This design was run with a modified .lib file in place of the original IHP SG13G2 PDK's. Gate delays, capacitances and power were changed (see the excerpt below), so these are not the results of the original IHP SG13G2. The PDK's .lef, .gds and wire RC files are unchanged.

[config.mk]
export PLATFORM = ihp-sg13g2
export DESIGN_NAME = parser_seg_collect
export DESIGN_NICKNAME = d
export VERILOG_FILES = /design/src/rtl/parser_seg_collect.sv
export SDC_FILE = /design/constraint.sdc
export NUM_CORES = 2
export LEC_CHECK = 0
export BUFFER_PORTS_ARGS = -buffer_cell sg13g2_buf_4
export CORE_AREA = 20 20 528 531
export CTS_CLUSTER_DIAMETER = 150
export CTS_CLUSTER_SIZE = 5
export DETAILED_ROUTE_END_ITERATION = 8
export DIE_AREA = 0 0 548 551
export GPL_TIMING_DRIVEN = 0
export LIB_FILES = /design/modified/sg13g2_stdcell_typ_1p20V_25C.lib
export PLACE_DENSITY = 0.57
export SLEW_MARGIN = 20
export SYNTH_ARGS = -nofsm -noshare
export SYNTH_HDL_FRONTEND = slang
export SYNTH_SLANG_ARGS = --single-unit
[constraint.sdc]
create_clock -name axis_clk -period 1.8 [get_ports axis_clk]
set_clock_uncertainty 0.1 [all_clocks]
set_input_delay 0.27 -clock axis_clk [delete_from_list [all_inputs] [get_ports axis_clk]]
set_output_delay 0.27 -clock axis_clk [all_outputs]
set_load 0.03 [all_outputs]
[src/rtl/parser_seg_collect.sv]
// Captures the first C_NUM_SEGS beats of each AXIS packet as a header block for the parser, then drains the rest.
// Optional build macro PARSER_SEG_KEEP_MASK_EN: zero captured bytes whose tkeep bit is low.
module parser_seg_collect #(
   parameter int C_AXIS_DATA_WIDTH  = 256,
   parameter int C_AXIS_TUSER_WIDTH = 128,
   parameter int C_NUM_SEGS         = 4,
   parameter int C_VLANID_WIDTH     = 12
) (
   input  logic                                    axis_clk,
   input  logic                                    aresetn,
   input  logic [C_AXIS_DATA_WIDTH-1:0]            s_axis_tdata,
   input  logic [C_AXIS_DATA_WIDTH/8-1:0]          s_axis_tkeep,
   input  logic [C_AXIS_TUSER_WIDTH-1:0]           s_axis_tuser,
   input  logic                                    s_axis_tvalid,
   input  logic                                    s_axis_tlast,
   output logic                                    s_axis_tready,
   output logic [C_NUM_SEGS*C_AXIS_DATA_WIDTH-1:0] tdata_segs,
   output logic [C_AXIS_TUSER_WIDTH-1:0]           tuser_1st,
   output logic                                    segs_valid,
   input  logic                                    segs_ready,
   output logic [C_VLANID_WIDTH-1:0]               vlan_id
);

   localparam int C_KEEP_WIDTH = C_AXIS_DATA_WIDTH / 8;
   localparam int C_IDX_WIDTH  = $clog2(C_NUM_SEGS);
   localparam logic [C_IDX_WIDTH-1:0] C_LAST_IDX = C_IDX_WIDTH'(C_NUM_SEGS - 1);

   typedef enum logic [1:0] {
      IDLE    = 2'd0,
      COLLECT = 2'd1,
      OUTPUT  = 2'd2,
      DRAIN   = 2'd3
   } state_t;

   state_t                        r_state;
   logic [C_IDX_WIDTH-1:0]        r_idx;
   logic                          r_pkt_done;
   logic                          r_segs_valid;
   logic [C_AXIS_TUSER_WIDTH-1:0] r_tuser_1st;
   logic [C_VLANID_WIDTH-1:0]     r_vlan_id;

   logic                          w_accept;
   logic                          w_release;
   logic [C_AXIS_DATA_WIDTH-1:0]  w_beat;

   assign s_axis_tready = aresetn && (r_state != OUTPUT);
   assign w_accept      = s_axis_tvalid && s_axis_tready;
   // segs_ready only means something while a header block is being offered
   assign w_release     = r_segs_valid && segs_ready;

`ifdef PARSER_SEG_KEEP_MASK_EN
   genvar gi;
   for (gi = 0; gi < C_KEEP_WIDTH; gi++) begin : g_keep_mask
      assign w_beat[gi*8 +: 8] = s_axis_tkeep[gi] ? s_axis_tdata[gi*8 +: 8] : 8'h00;
   end
`else
   logic w_unused_keep;
   assign w_unused_keep = ^s_axis_tkeep;
   assign w_beat        = s_axis_tdata;
`endif

   genvar gs;
   for (gs = 0; gs < C_NUM_SEGS; gs++) begin : g_seg
      logic [C_AXIS_DATA_WIDTH-1:0] r_seg;
      logic                         w_we;

      if (gs == 0) begin : g_first
         assign w_we = w_accept && (r_state == IDLE);
      end else begin : g_rest
         assign w_we = w_accept && (r_state == COLLECT) && (r_idx == C_IDX_WIDTH'(gs));
      end

      // Cleared on release so a later short packet reads zero in unused slots
      always_ff @(posedge axis_clk) begin
         if (!aresetn || w_release) begin
            r_seg <= '0;
         end else if (w_we) begin
            r_seg <= w_beat;
         end
      end

      assign tdata_segs[gs*C_AXIS_DATA_WIDTH +: C_AXIS_DATA_WIDTH] = r_seg;
   end

   always_ff @(posedge axis_clk) begin
      if (!aresetn) begin
         r_state      <= IDLE;
         r_idx        <= '0;
         r_pkt_done   <= 1'b0;
         r_segs_valid <= 1'b0;
         r_tuser_1st  <= '0;
         r_vlan_id    <= '0;
      end else begin
         case (r_state)
            IDLE: begin
               if (w_accept) begin
                  r_tuser_1st <= s_axis_tuser;
                  r_vlan_id   <= s_axis_tdata[116 +: C_VLANID_WIDTH];
                  r_idx       <= C_IDX_WIDTH'(1);
                  if (s_axis_tlast) begin
                     r_state      <= OUTPUT;
                     r_pkt_done   <= 1'b1;
                     r_segs_valid <= 1'b1;
                  end else begin
                     r_state    <= COLLECT;
                     r_pkt_done <= 1'b0;
                  end
               end
            end
            COLLECT: begin
               if (w_accept) begin
                  if (s_axis_tlast) begin
                     r_state      <= OUTPUT;
                     r_pkt_done   <= 1'b1;
                     r_segs_valid <= 1'b1;
                  end else if (r_idx == C_LAST_IDX) begin
                     r_state      <= OUTPUT;
                     r_pkt_done   <= 1'b0;
                     r_segs_valid <= 1'b1;
                  end else begin
                     r_idx <= r_idx + C_IDX_WIDTH'(1);
                  end
               end
            end
            OUTPUT: begin
               if (w_release) begin
                  r_state      <= r_pkt_done ? IDLE : DRAIN;
                  r_segs_valid <= 1'b0;
                  r_pkt_done   <= 1'b0;
                  r_idx        <= '0;
                  r_tuser_1st  <= '0;
                  r_vlan_id    <= '0;
               end
            end
            DRAIN: begin
               if (w_accept && s_axis_tlast) begin
                  r_state <= IDLE;
               end
            end
            default: r_state <= IDLE;
         endcase
      end
   end

   assign tuser_1st  = r_tuser_1st;
   assign segs_valid = r_segs_valid;
   assign vlan_id    = r_vlan_id;

endmodule
[ihp-sg13g2_excerpts/config.mk]
# Excerpt of ihp-sg13g2/config.mk
# A value set with ?= is a default, which the design's own settings replace.
export DONT_USE_CELLS += \
sg13g2_lgcp_1 \
sg13g2_sighold \
sg13g2_slgcp_1 \
sg13g2_dfrbp_2
export IO_PLACER_V ?= Metal2
export IO_PLACER_H ?= Metal3
export MIN_ROUTING_LAYER    ?= Metal2
export MAX_ROUTING_LAYER    ?= Metal5
[ihp-sg13g2_excerpts/tech.lef]
# Excerpt of ihp-sg13g2/lef/sg13g2_tech.lef
LAYER Metal1
  TYPE ROUTING ;
  DIRECTION HORIZONTAL ;
  PITCH 0.42 ;
  WIDTH 0.16 ;
END Metal1
LAYER Metal2
  TYPE ROUTING ;
  DIRECTION VERTICAL ;
  PITCH 0.48 ;
  WIDTH 0.20 ;
END Metal2
LAYER Metal3
  TYPE ROUTING ;
  DIRECTION HORIZONTAL ;
  PITCH 0.42 ;
  WIDTH 0.20 ;
END Metal3
LAYER Metal4
  TYPE ROUTING ;
  DIRECTION VERTICAL ;
  PITCH 0.48 ;
  WIDTH 0.20 ;
END Metal4
LAYER Metal5
  TYPE ROUTING ;
  DIRECTION HORIZONTAL ;
  PITCH 0.42 ;
  WIDTH 0.20 ;
END Metal5
# Excerpt of ihp-sg13g2/lef/sg13g2_stdcell.lef
SITE CoreSite
  CLASS CORE ;
  SIZE 0.48 BY 3.78 ;
END CoreSite
[ihp-sg13g2_excerpts/setRC.tcl]
# Excerpt of ihp-sg13g2/setRC.tcl
# kohm/um and pF/um, for estimates until the routed wires are extracted.
set_layer_rc -layer Metal2 -resistance 2.53519E-03 -capacitance 1.69121E-04
set_layer_rc -layer Metal3 -resistance 1.54329E-03 -capacitance 1.82832E-04
set_layer_rc -layer Metal4 -resistance 6.31424E-04 -capacitance 1.66454E-04
set_layer_rc -layer Metal5 -resistance 6.84051E-04 -capacitance 8.57431E-05
set_wire_rc -signal -resistance 2.07259E-03 -capacitance 1.73072E-04
set_wire_rc -clock -resistance 2.48603E-03 -capacitance 1.44812E-04
[ihp-sg13g2_excerpts/modified/cells.lib]
/* modified .lib (not the original values) */
/* An excerpt, not the whole library; the values are the modified ones that the flow read. It holds,
   for a selection of cell families, the type with the most total area after synthesis. It also
   covers part of the worst setup path after synthesis. Delay tables are given for some arcs of that
   path, cut to the rows and columns near its slews and loads. Further tables are examples, with
   their first few index points only. Other cells, attributes and tables are omitted. */
/* /design/modified/sg13g2_stdcell_typ_1p20V_25C.lib (modified) */
library (sg13g2_stdcell_typ_1p20V_25C) {
  delay_model : table_lookup;
  capacitive_load_unit (1,pf);
  leakage_power_unit : "1pW";
  time_unit : "1ns";
  voltage_unit : "1V";
  nom_voltage : 1.2;
  power_lut_template (POWER_7x7ds1) {
    variable_1 : input_transition_time;
    variable_2 : total_output_net_capacitance;
  }
  lu_table_template (TIMING_DELAY_7x7ds1) {
    variable_1 : input_net_transition;
    variable_2 : total_output_net_capacitance;
  }
  power_lut_template (passive_POWER_7x1ds1) {
    variable_1 : input_transition_time;
  }
  cell (sg13g2_a21oi_1) {
    area : 9.072;
    cell_leakage_power : 200.335;
    pin (Y) {
      direction : "output";
      function : "!((A1*A2)+B1)";
      max_capacitance : 0.3;
      timing () {
        related_pin : "A2";
        timing_sense : negative_unate;
        timing_type : combinational;
        cell_fall (TIMING_DELAY_7x7ds1) {
          index_1 ("0.0186, 0.0966, 0.174");
          index_2 ("0.001, 0.0234");
          values ( \
            "0.0651523, 0.205982", \
            "0.108063, 0.261619", \
            "0.136269, 0.309805" \
          );
        }
      }
      internal_power () {
        related_pin : "B1";
        rise_power (POWER_7x7ds1) {
          index_1 ("0.0186, 0.0966");
          index_2 ("0.001, 0.0234");
          values ( \
            "0.00240321, 0.0028827", \
            "0.00233951, 0.00261601" \
          );
        }
      }
    }
    pin (A1) {
      direction : "input";
      capacitance : 0.00280295;
    }
    pin (A2) {
      direction : "input";
      capacitance : 0.00283603;
    }
    pin (B1) {
      direction : "input";
      capacitance : 0.00267681;
    }
  }
  cell (sg13g2_and2_1) {
    area : 9.072;
    cell_leakage_power : 265.587;
    pin (X) {
      direction : "output";
      function : "(A*B)";
      max_capacitance : 0.3;
      timing () {
        related_pin : "A";
        timing_sense : positive_unate;
        timing_type : combinational;
        cell_rise (TIMING_DELAY_7x7ds1) {
          index_1 ("0.0186, 0.0966");
          index_2 ("0.001, 0.0234, 0.039");
          values ( \
            "0.0590048, 0.120223, 0.159119", \
            "0.0876536, 0.149738, 0.188566" \
          );
        }
      }
    }
    pin (A) {
      direction : "input";
      capacitance : 0.00264426;
    }
    pin (B) {
      direction : "input";
      capacitance : 0.00263756;
    }
  }
  cell (sg13g2_buf_16) {
    area : 45.36;
    pin (X) {
      direction : "output";
      function : "A";
      max_capacitance : 4.8;
      timing () {
        related_pin : "A";
        timing_sense : positive_unate;
        timing_type : combinational;
        cell_fall (TIMING_DELAY_7x7ds1) {
          index_1 ("0.0186, 0.0966");
          index_2 ("0.001, 0.3744, 0.624");
          values ( \
            "0.0833222, 0.171019, 0.218212", \
            "0.132207, 0.221612, 0.268689" \
          );
        }
      }
    }
    pin (A) {
      direction : "input";
      capacitance : 0.0196074;
    }
  }
  cell (sg13g2_buf_8) {
    area : 23.5872;
    cell_leakage_power : 990.547;
    pin (X) {
      direction : "output";
      function : "A";
      max_capacitance : 2.4;
    }
    pin (A) {
      direction : "input";
      capacitance : 0.00985065;
    }
  }
  cell (sg13g2_dfrbpq_1) {
    area : 48.9888;
    cell_leakage_power : 806.615;
    pin (Q) {
      direction : "output";
      function : "IQ";
      max_capacitance : 0.3;
      timing () {
        related_pin : "CLK";
        timing_sense : non_unate;
        timing_type : rising_edge;
        cell_rise (TIMING_DELAY_7x7ds1) {
          index_1 ("0.0186, 0.0966");
          index_2 ("0.001, 0.0234");
          values ( \
            "0.161001, 0.228203", \
            "0.199699, 0.267493" \
          );
        }
      }
    }
    pin (CLK) {
      direction : "input";
      capacitance : 0.0026035;
      internal_power () {
        rise_power (passive_POWER_7x1ds1) {
          index_1 ("0.0186, 0.0966, 0.174");
          values ( \
            "0.0124829, 0.0120464, 0.0120762" \
          );
        }
      }
    }
    pin (D) {
      direction : "input";
      capacitance : 0.00133444;
    }
    pin (RESET_B) {
      direction : "input";
      capacitance : 0.00478146;
    }
    ff (IQ,IQN) {
      clear : "RESET_B'";
      clocked_on : "CLK";
      next_state : "D";
    }
  }
  cell (sg13g2_inv_1) {
    area : 5.4432;
    cell_leakage_power : 80.6441;
    pin (Y) {
      direction : "output";
      function : "!(A)";
      max_capacitance : 0.3;
      timing () {
        related_pin : "A";
        timing_sense : negative_unate;
        timing_type : combinational;
        cell_rise (TIMING_DELAY_7x7ds1) {
          index_1 ("0.0186, 0.0966");
          index_2 ("0.001, 0.0234, 0.039");
          values ( \
            "0.0191252, 0.0789541, 0.119167", \
            "0.0370451, 0.118462, 0.160278" \
          );
        }
      }
    }
    pin (A) {
      direction : "input";
      capacitance : 0.00318287;
    }
  }
  cell (sg13g2_mux2_1) {
    area : 18.144;
    cell_leakage_power : 458.191;
    pin (X) {
      direction : "output";
      function : "(!S*A0)+(S*A1)";
      max_capacitance : 0.3;
      timing () {
        related_pin : "A0";
        timing_sense : positive_unate;
        timing_type : combinational;
        cell_rise (TIMING_DELAY_7x7ds1) {
          index_1 ("0.0186, 0.0966");
          index_2 ("0.001, 0.0234");
          values ( \
            "0.099536, 0.188509", \
            "0.144279, 0.233672" \
          );
        }
      }
    }
    pin (A0) {
      direction : "input";
      capacitance : 0.00280836;
    }
    pin (A1) {
      direction : "input";
      capacitance : 0.00291346;
    }
    pin (S) {
      direction : "input";
      capacitance : 0.00510081;
    }
  }
  cell (sg13g2_nand2_1) {
    area : 7.2576;
    cell_leakage_power : 189.302;
    pin (Y) {
      direction : "output";
      function : "!(A*B)";
      max_capacitance : 0.3;
      timing () {
        related_pin : "B";
        timing_sense : negative_unate;
        timing_type : combinational;
        cell_rise (TIMING_DELAY_7x7ds1) {
          index_1 ("0.0186, 0.0966");
          index_2 ("0.001, 0.0234, 0.039");
          values ( \
            "0.0235664, 0.0803109, 0.118847", \
            "0.0464906, 0.118791, 0.158432" \
          );
        }
      }
      internal_power () {
        related_pin : "B";
        rise_power (POWER_7x7ds1) {
          index_1 ("0.0186, 0.0966");
          index_2 ("0.001, 0.0234, 0.039");
          values ( \
            "0.00203324, 0.00218702, 0.0021613", \
            "0.00187423, 0.00204513, 0.00205055" \
          );
        }
      }
    }
    pin (A) {
      direction : "input";
      capacitance : 0.00239532;
    }
    pin (B) {
      direction : "input";
      capacitance : 0.00247184;
    }
  }
  cell (sg13g2_nand3b_1) {
    area : 12.7008;
    pin (Y) {
      direction : "output";
      function : "!(!A_N*B*C)";
      max_capacitance : 0.3;
      timing () {
        related_pin : "B";
        timing_sense : negative_unate;
        timing_type : combinational;
        cell_fall (TIMING_DELAY_7x7ds1) {
          index_1 ("0.0186, 0.0966");
          index_2 ("0.001, 0.0234");
          values ( \
            "0.050046, 0.171254", \
            "0.0721148, 0.201086" \
          );
        }
      }
    }
    pin (A_N) {
      direction : "input";
      capacitance : 0.00184472;
    }
    pin (B) {
      direction : "input";
      capacitance : 0.00246766;
    }
    pin (C) {
      direction : "input";
      capacitance : 0.00248157;
    }
  }
  cell (sg13g2_nor2_1) {
    area : 7.2576;
    cell_leakage_power : 96.1913;
    pin (Y) {
      direction : "output";
      function : "!(A+B)";
      max_capacitance : 0.3;
      timing () {
        related_pin : "A";
        timing_sense : negative_unate;
        timing_type : combinational;
        cell_rise (TIMING_DELAY_7x7ds1) {
          index_1 ("0.0186, 0.0966, 0.174");
          index_2 ("0.001, 0.0234");
          values ( \
            "0.0364947, 0.150438", \
            "0.0570812, 0.177515", \
            "0.0682672, 0.201141" \
          );
        }
      }
    }
    pin (A) {
      direction : "input";
      capacitance : 0.00340556;
    }
    pin (B) {
      direction : "input";
      capacitance : 0.00326935;
    }
  }
  cell (sg13g2_o21ai_1) {
    area : 9.072;
    cell_leakage_power : 149.435;
    pin (Y) {
      direction : "output";
      function : "!((A1+A2)*B1)";
      max_capacitance : 0.3;
      timing () {
        related_pin : "A1";
        timing_sense : negative_unate;
        timing_type : combinational;
        cell_rise (TIMING_DELAY_7x7ds1) {
          index_1 ("0.0186, 0.0966");
          index_2 ("0.001, 0.0234, 0.039");
          values ( \
            "0.101599, 0.339913, 0.503096", \
            "0.144929, 0.389169, 0.552781" \
          );
        }
      }
    }
    pin (A1) {
      direction : "input";
      capacitance : 0.00279839;
    }
    pin (A2) {
      direction : "input";
      capacitance : 0.0027727;
    }
    pin (B1) {
      direction : "input";
      capacitance : 0.00266399;
    }
  }
  cell (sg13g2_or3_1) {
    area : 12.7008;
    cell_leakage_power : 131.677;
    pin (X) {
      direction : "output";
      function : "(A+B+C)";
      max_capacitance : 0.3;
      timing () {
        related_pin : "B";
        timing_sense : positive_unate;
        timing_type : combinational;
        cell_fall (TIMING_DELAY_7x7ds1) {
          index_1 ("0.0186, 0.0966");
          index_2 ("0.001, 0.0234");
          values ( \
            "0.110172, 0.174661", \
            "0.134394, 0.199113" \
          );
        }
      }
    }
    pin (A) {
      direction : "input";
      capacitance : 0.00267206;
    }
    pin (B) {
      direction : "input";
      capacitance : 0.00260346;
    }
    pin (C) {
      direction : "input";
      capacitance : 0.00247517;
    }
  }
  cell (sg13g2_tiehi) {
    area : 7.2576;
    cell_leakage_power : 88.8411;
    pin (L_HI) {
      direction : "output";
      function : "1";
    }
  }
}
The following results are with the modified .lib, not the original.
* Cells and area after synthesis, for the excerpt's cell types
Cells by type:
- dfrbpq_1 | number 1170, total area 57316.9 um^2
- nand2_1 | number 2063, total area 14972.4 um^2
- a21oi_1 | number 1039, total area 9425.8 um^2
- buf_8 | number 174, total area 4104.2 um^2
- nor2_1 | number 130, total area 943.5 um^2
- buf_16 | number 11, total area 499.0 um^2
- or3_1 | number 5, total area 63.5 um^2
- mux2_1 | number 3, total area 54.4 um^2
- o21ai_1 | number 6, total area 54.4 um^2
- and2_1 | number 5, total area 45.4 um^2
- inv_1 | number 3, total area 16.3 um^2
- nand3b_1 | number 1, total area 12.7 um^2
- tiehi | number 1, total area 7.3 um^2
- other types (18) | number 369, total area 3792.6 um^2
- all cells | number 4980, total area 91308.4 um^2

* Slew, load and delay along the worst setup path after synthesis
No wires, ideal clock.
Launch: path kind in2reg, input arrival 0.2700 ns
Arcs:
- buf_16 | timing arc A to X, edge in and out rise to rise, input slew 0.0000 ns, fanout 8, load capacitance 0.0237 pF, arc delay 0.0679 ns, output arrival 0.3379 ns
- nand3b_1 | timing arc B to Y, edge in and out rise to fall, input slew 0.0252 ns, fanout 1, load capacitance 0.0041 pF, arc delay 0.0686 ns, output arrival 0.4066 ns
- buf_4 | timing arc A to X, edge in and out fall to fall, input slew 0.0551 ns, fanout 2, load capacitance 0.0218 pF, arc delay 0.1247 ns, output arrival 0.5313 ns
- buf_16 | timing arc A to X, edge in and out fall to fall, input slew 0.0431 ns, fanout 10, load capacitance 0.0406 pF, arc delay 0.1080 ns, output arrival 0.6393 ns
- or3_1 | timing arc B to X, edge in and out fall to fall, input slew 0.0321 ns, fanout 1, load capacitance 0.0097 pF, arc delay 0.1394 ns, output arrival 0.7787 ns
- buf_8 | timing arc A to X, edge in and out fall to fall, input slew 0.0469 ns, fanout 4, load capacitance 0.0320 pF, arc delay 0.1155 ns, output arrival 0.8942 ns
- buf_8 | timing arc A to X, edge in and out fall to fall, input slew 0.0375 ns, fanout 10, load capacitance 0.0969 pF, arc delay 0.1398 ns, output arrival 1.0340 ns
- buf_8 | timing arc A to X, edge in and out fall to fall, input slew 0.0682 ns, fanout 10, load capacitance 0.0237 pF, arc delay 0.1251 ns, output arrival 1.1591 ns
- nand2_1 | timing arc B to Y, edge in and out fall to rise, input slew 0.0345 ns, fanout 1, load capacitance 0.0029 pF, arc delay 0.0332 ns, output arrival 1.1923 ns
- a21oi_1 | timing arc A2 to Y, edge in and out rise to fall, input slew 0.0360 ns, fanout 1, load capacitance 0.0013 pF, arc delay 0.0769 ns, output arrival 1.2692 ns
At the end point: arrival 1.2692 ns, data required time 1.5591 ns, setup slack 0.2898 ns

The following results are with the modified .lib, not the original.
==> results.cfg <==
[run_status]
outcome = finished with violations
violations = max-fanout violations, negative setup slack

[power_and_ir_drop]
leakagePower_nw = 12300
ir_drop_mv = 43.8
power_frac_comb = 0.062
seq_power_share = 0.476
p_per_area_nw_per_um2 = 553
clkPwrFrac = 0.462
intPower_mw = 71.1
swShare = 0.170
p_switching_mw = 14.5

[global_route]
first_global_vias = 50225
grt_max_degree = 17
grt_pass1_wl_microns = 498000
grt_use_total = 0.154
antenna_found_initial = 11
gr-total-overflow = 0

[layout]
layout-drive-gt1-share = 0.318
syn_to_final_growth_pct = 69.4
final.fill_count = 12771
final_area_sq_um = 155000
layout.nets = 9277

[floorplanning]
n_tap_cell = 0
core_area_sq_um = 257000
die_x_microns = 548
rows = 134
die_area_sq_um = 302000
fp.dieH_microns = 551
initial_utilization = 0.355
pin_count = 1587

[worst_setup_path]
critPathLaunchType = primary input
critPathTopFamily = buffers and inverters
slowest_delay_ps = 510
cpMostUsedCell = buf_8
end_kind = register
crit_path_cell_trace = dlygate4sd3_1 > buf_4 > nand2_2 > nand2_2 > buf_8 > buf_8 > buf_8 > buf_8 > buf_1 > buf_1 > a21oi_1
r2r_start = r_state[1]$_SDFFE_PN0P_
critical_path_buf_inv_count = 8
cp_max_fo = 8
ff2ff_setup_slack_ps = -90
r2r_end = g_seg[1].r_seg[219]$_SDFFE_PP0P_
critPathArrivalTime_ps = 2300
critPathRequiredTime_ps = 2170
r2r_cells = 13
crit_slowest_cell = dlygate4sd3_1
crit_type = in -> reg

[drt]
first_pass_iters = 5
top_layer_used = Metal5
first_iter_violations = 2903
ant_nets = 0
routed_wl_microns = 372000
drc = 0
routedWlPerCell_microns = 41.9
vias = 49068
wl_metal4_microns = 13100
vias_per_cell = 5.53
wl_metal3_microns = 184000
wl_metal2_microns = 173000

[cts]
cts-root-buf = buf_16
clockBufferDepth = 4
htree_num_levels = 6
cts_made_buffers = 315
cts.sinks = 1170
clkSlewWorstSetupHoldPaths_ps = 30
clk_latency_ps = 620
cts_tree = built

[place]
port_buffers = 1552
routabilityCongestion = 0.700
pre_cts_slack_ps = -1520
detailed_place_hpwl_microns = 306000
postPlaceCellArea_sq_um = 125000

[sta]
setup_viol = 429
hold_viol = 0
rsz0062_at_grt = yes
tightest_slew_ps = 481
slew_headroom = 0.808
drv_fanout = 1
fin_crit_sh = 1.07
slew_violations = 0
layout_setup_ws_ps = -129
whs_ps = 143
layout_min_cycle_time_ps = 1930
fmax_mhz = 518

[yosys]
syn_avg_cell_area_sq_um = 18.3
synthesis.area_sq_um = 91300
ys.flop_type = dfrbpq_1
ys_types = 31
ys_seq_area_frac = 0.628
postSynthCellCount = 4980
yosys_register_bits = 1170
yosysWarnings = 1

[hold_path]
min_from = aresetn
min_path_cells = 5
whs_endpoint = vlan_id[7]$_SDFFE_PN0P_
hp-class = in -> reg

[run]
drv_cap = 0
cell usage after synthesis, types with 5 or more instances:
cell,number,area share
buf_8,174,0.045
or3_1,5,0.00070
buf_16,11,0.0055
a21oi_1,1039,0.10
and2_1,5,0.00050
buf_2,29,0.0029
o21ai_1,6,0.00060
dfrbpq_1,1170,0.63
nor2_1,130,0.010
buf_4,69,0.011
a22oi_1,130,0.015
nand2_1,2063,0.16
buf_1,119,0.0095
worst min-delay path, cell delays in order:
cell and delay (ps):
buf_16 70, inv_1 30, buf_2 140, buf_1 190, a21oi_1 90
metrics by stage:
| step | util | setup TNS [ps] | std cells | power, mW |
|---|---|---|---|---|
| global placement | 0.476 | -168790 | 7701 | 45.1 |
| detailed placement | 0.486 | -1178350 | 8086 | 45.4 |
| floorplan | - | 0 | 6149 | 42.9 |
| CTS | 0.597 | -30310 | 8868 | 85.4 |
| global route | 0.601 | -102860 | 8877 | 87.1 |
| finish | 0.601 | -14420 | 8877 | 85.6 |
registers in the layout, summed over array words and instances (netlist names):
name         cells
vlan_id         12
tuser_1st      128
r_idx            2
r_pkt_done       1
r_state          2
g_seg.r_seg   1024
segs_valid       1
repair_timing:
item / in CTS / in global routing
hold buffers: 386 / 2
setup buffers: 60 / 6
pin swaps: 165 / 0
setup endpoints to repair: 1113 / 1046
hold endpoints to repair: 1169 / 8
resized for setup: 994 / 131
worst max path at each step:
stage	from	cells after the start	endpoint	slack, ps
after global placement	segs_ready	7	g_seg[2].r_seg[119]$_SDFFE_PP0P_	-390
final	segs_ready	11	g_seg[1].r_seg[144]$_SDFFE_PP0P_	-130
after floorplan	aresetn	10	g_seg[2].r_seg[115]$_SDFFE_PP0P_	290
after detailed placement	segs_ready	11	g_seg[1].r_seg[67]$_SDFFE_PP0P_	-1520
after global routing	r_state[1]$_SDFFE_PN0P_	12	g_seg[1].r_seg[96]$_SDFFE_PP0P_	-230
after CTS	r_state[1]$_SDFFE_PN0P_	12	g_seg[1].r_seg[108]$_SDFFE_PP0P_	-100
metal layers:
layer   GRT usage  vias up
Metal1          -    23958
Metal5          0        -
Metal4    0.00775       53
Metal3      0.276     1351
Metal2      0.337    23706
area by class of cell:
cell class	instances	area [sq um]	share of cell area
tie cells	1170	8490	0.0549
flip-flops and latches	1170	57300	0.370
multi-input cells	3404	28700	0.186
inverters	3	16.3	0.000106
plain buffers	401	8600	0.0556
repair buffers	2391	36300	0.234
clock buffers	337	15300	0.0988
diodes	1	5.44	0.0000352
layout by cell type (no fill, tap or decap), types with 3 or more instances in the layout:
cell type	instances
a21oi_1	869
a21oi_2	170
a22oi_1	130
and2_1	5
buf_1	258
buf_16	476
buf_2	122
buf_4	1678
buf_8	207
dfrbpq_1	1168
dlygate4sd3_1	388
inv_1	3
mux2_1	3
nand2_1	1908
nand2_2	157
nand3_1	3
nor2_1	129
nor3_2	3
o21ai_1	6
or3_1	5
tiehi	1170
cells by family (layout without fill, tap and decap cells):
logic type,after synthesis,count (layout),synth area share
AOI/OAI and AO/OA,1177,1177,0.120
other,1,1171,0.0000795
buffers and inverters,405,3132,0.0739
muxes,3,3,0.000596
DFF,1170,1170,0.628
and+or+nand+nor,2224,2224,0.178
power groups by stage:
stage | Sequential, mW | Clock, mW | Combinational, mW
global placement | 41.1 | 0 | 4.03
CTS | 40.7 | 39.5 | 5.18
detailed placement | 41.1 | 0 | 4.32
floorplan | 41.5 | 0 | 1.42
global route | 40.8 | 40.7 | 5.65
finish | 40.8 | 39.6 | 5.32
Note: power is estimated with default switching activity, not from simulation.
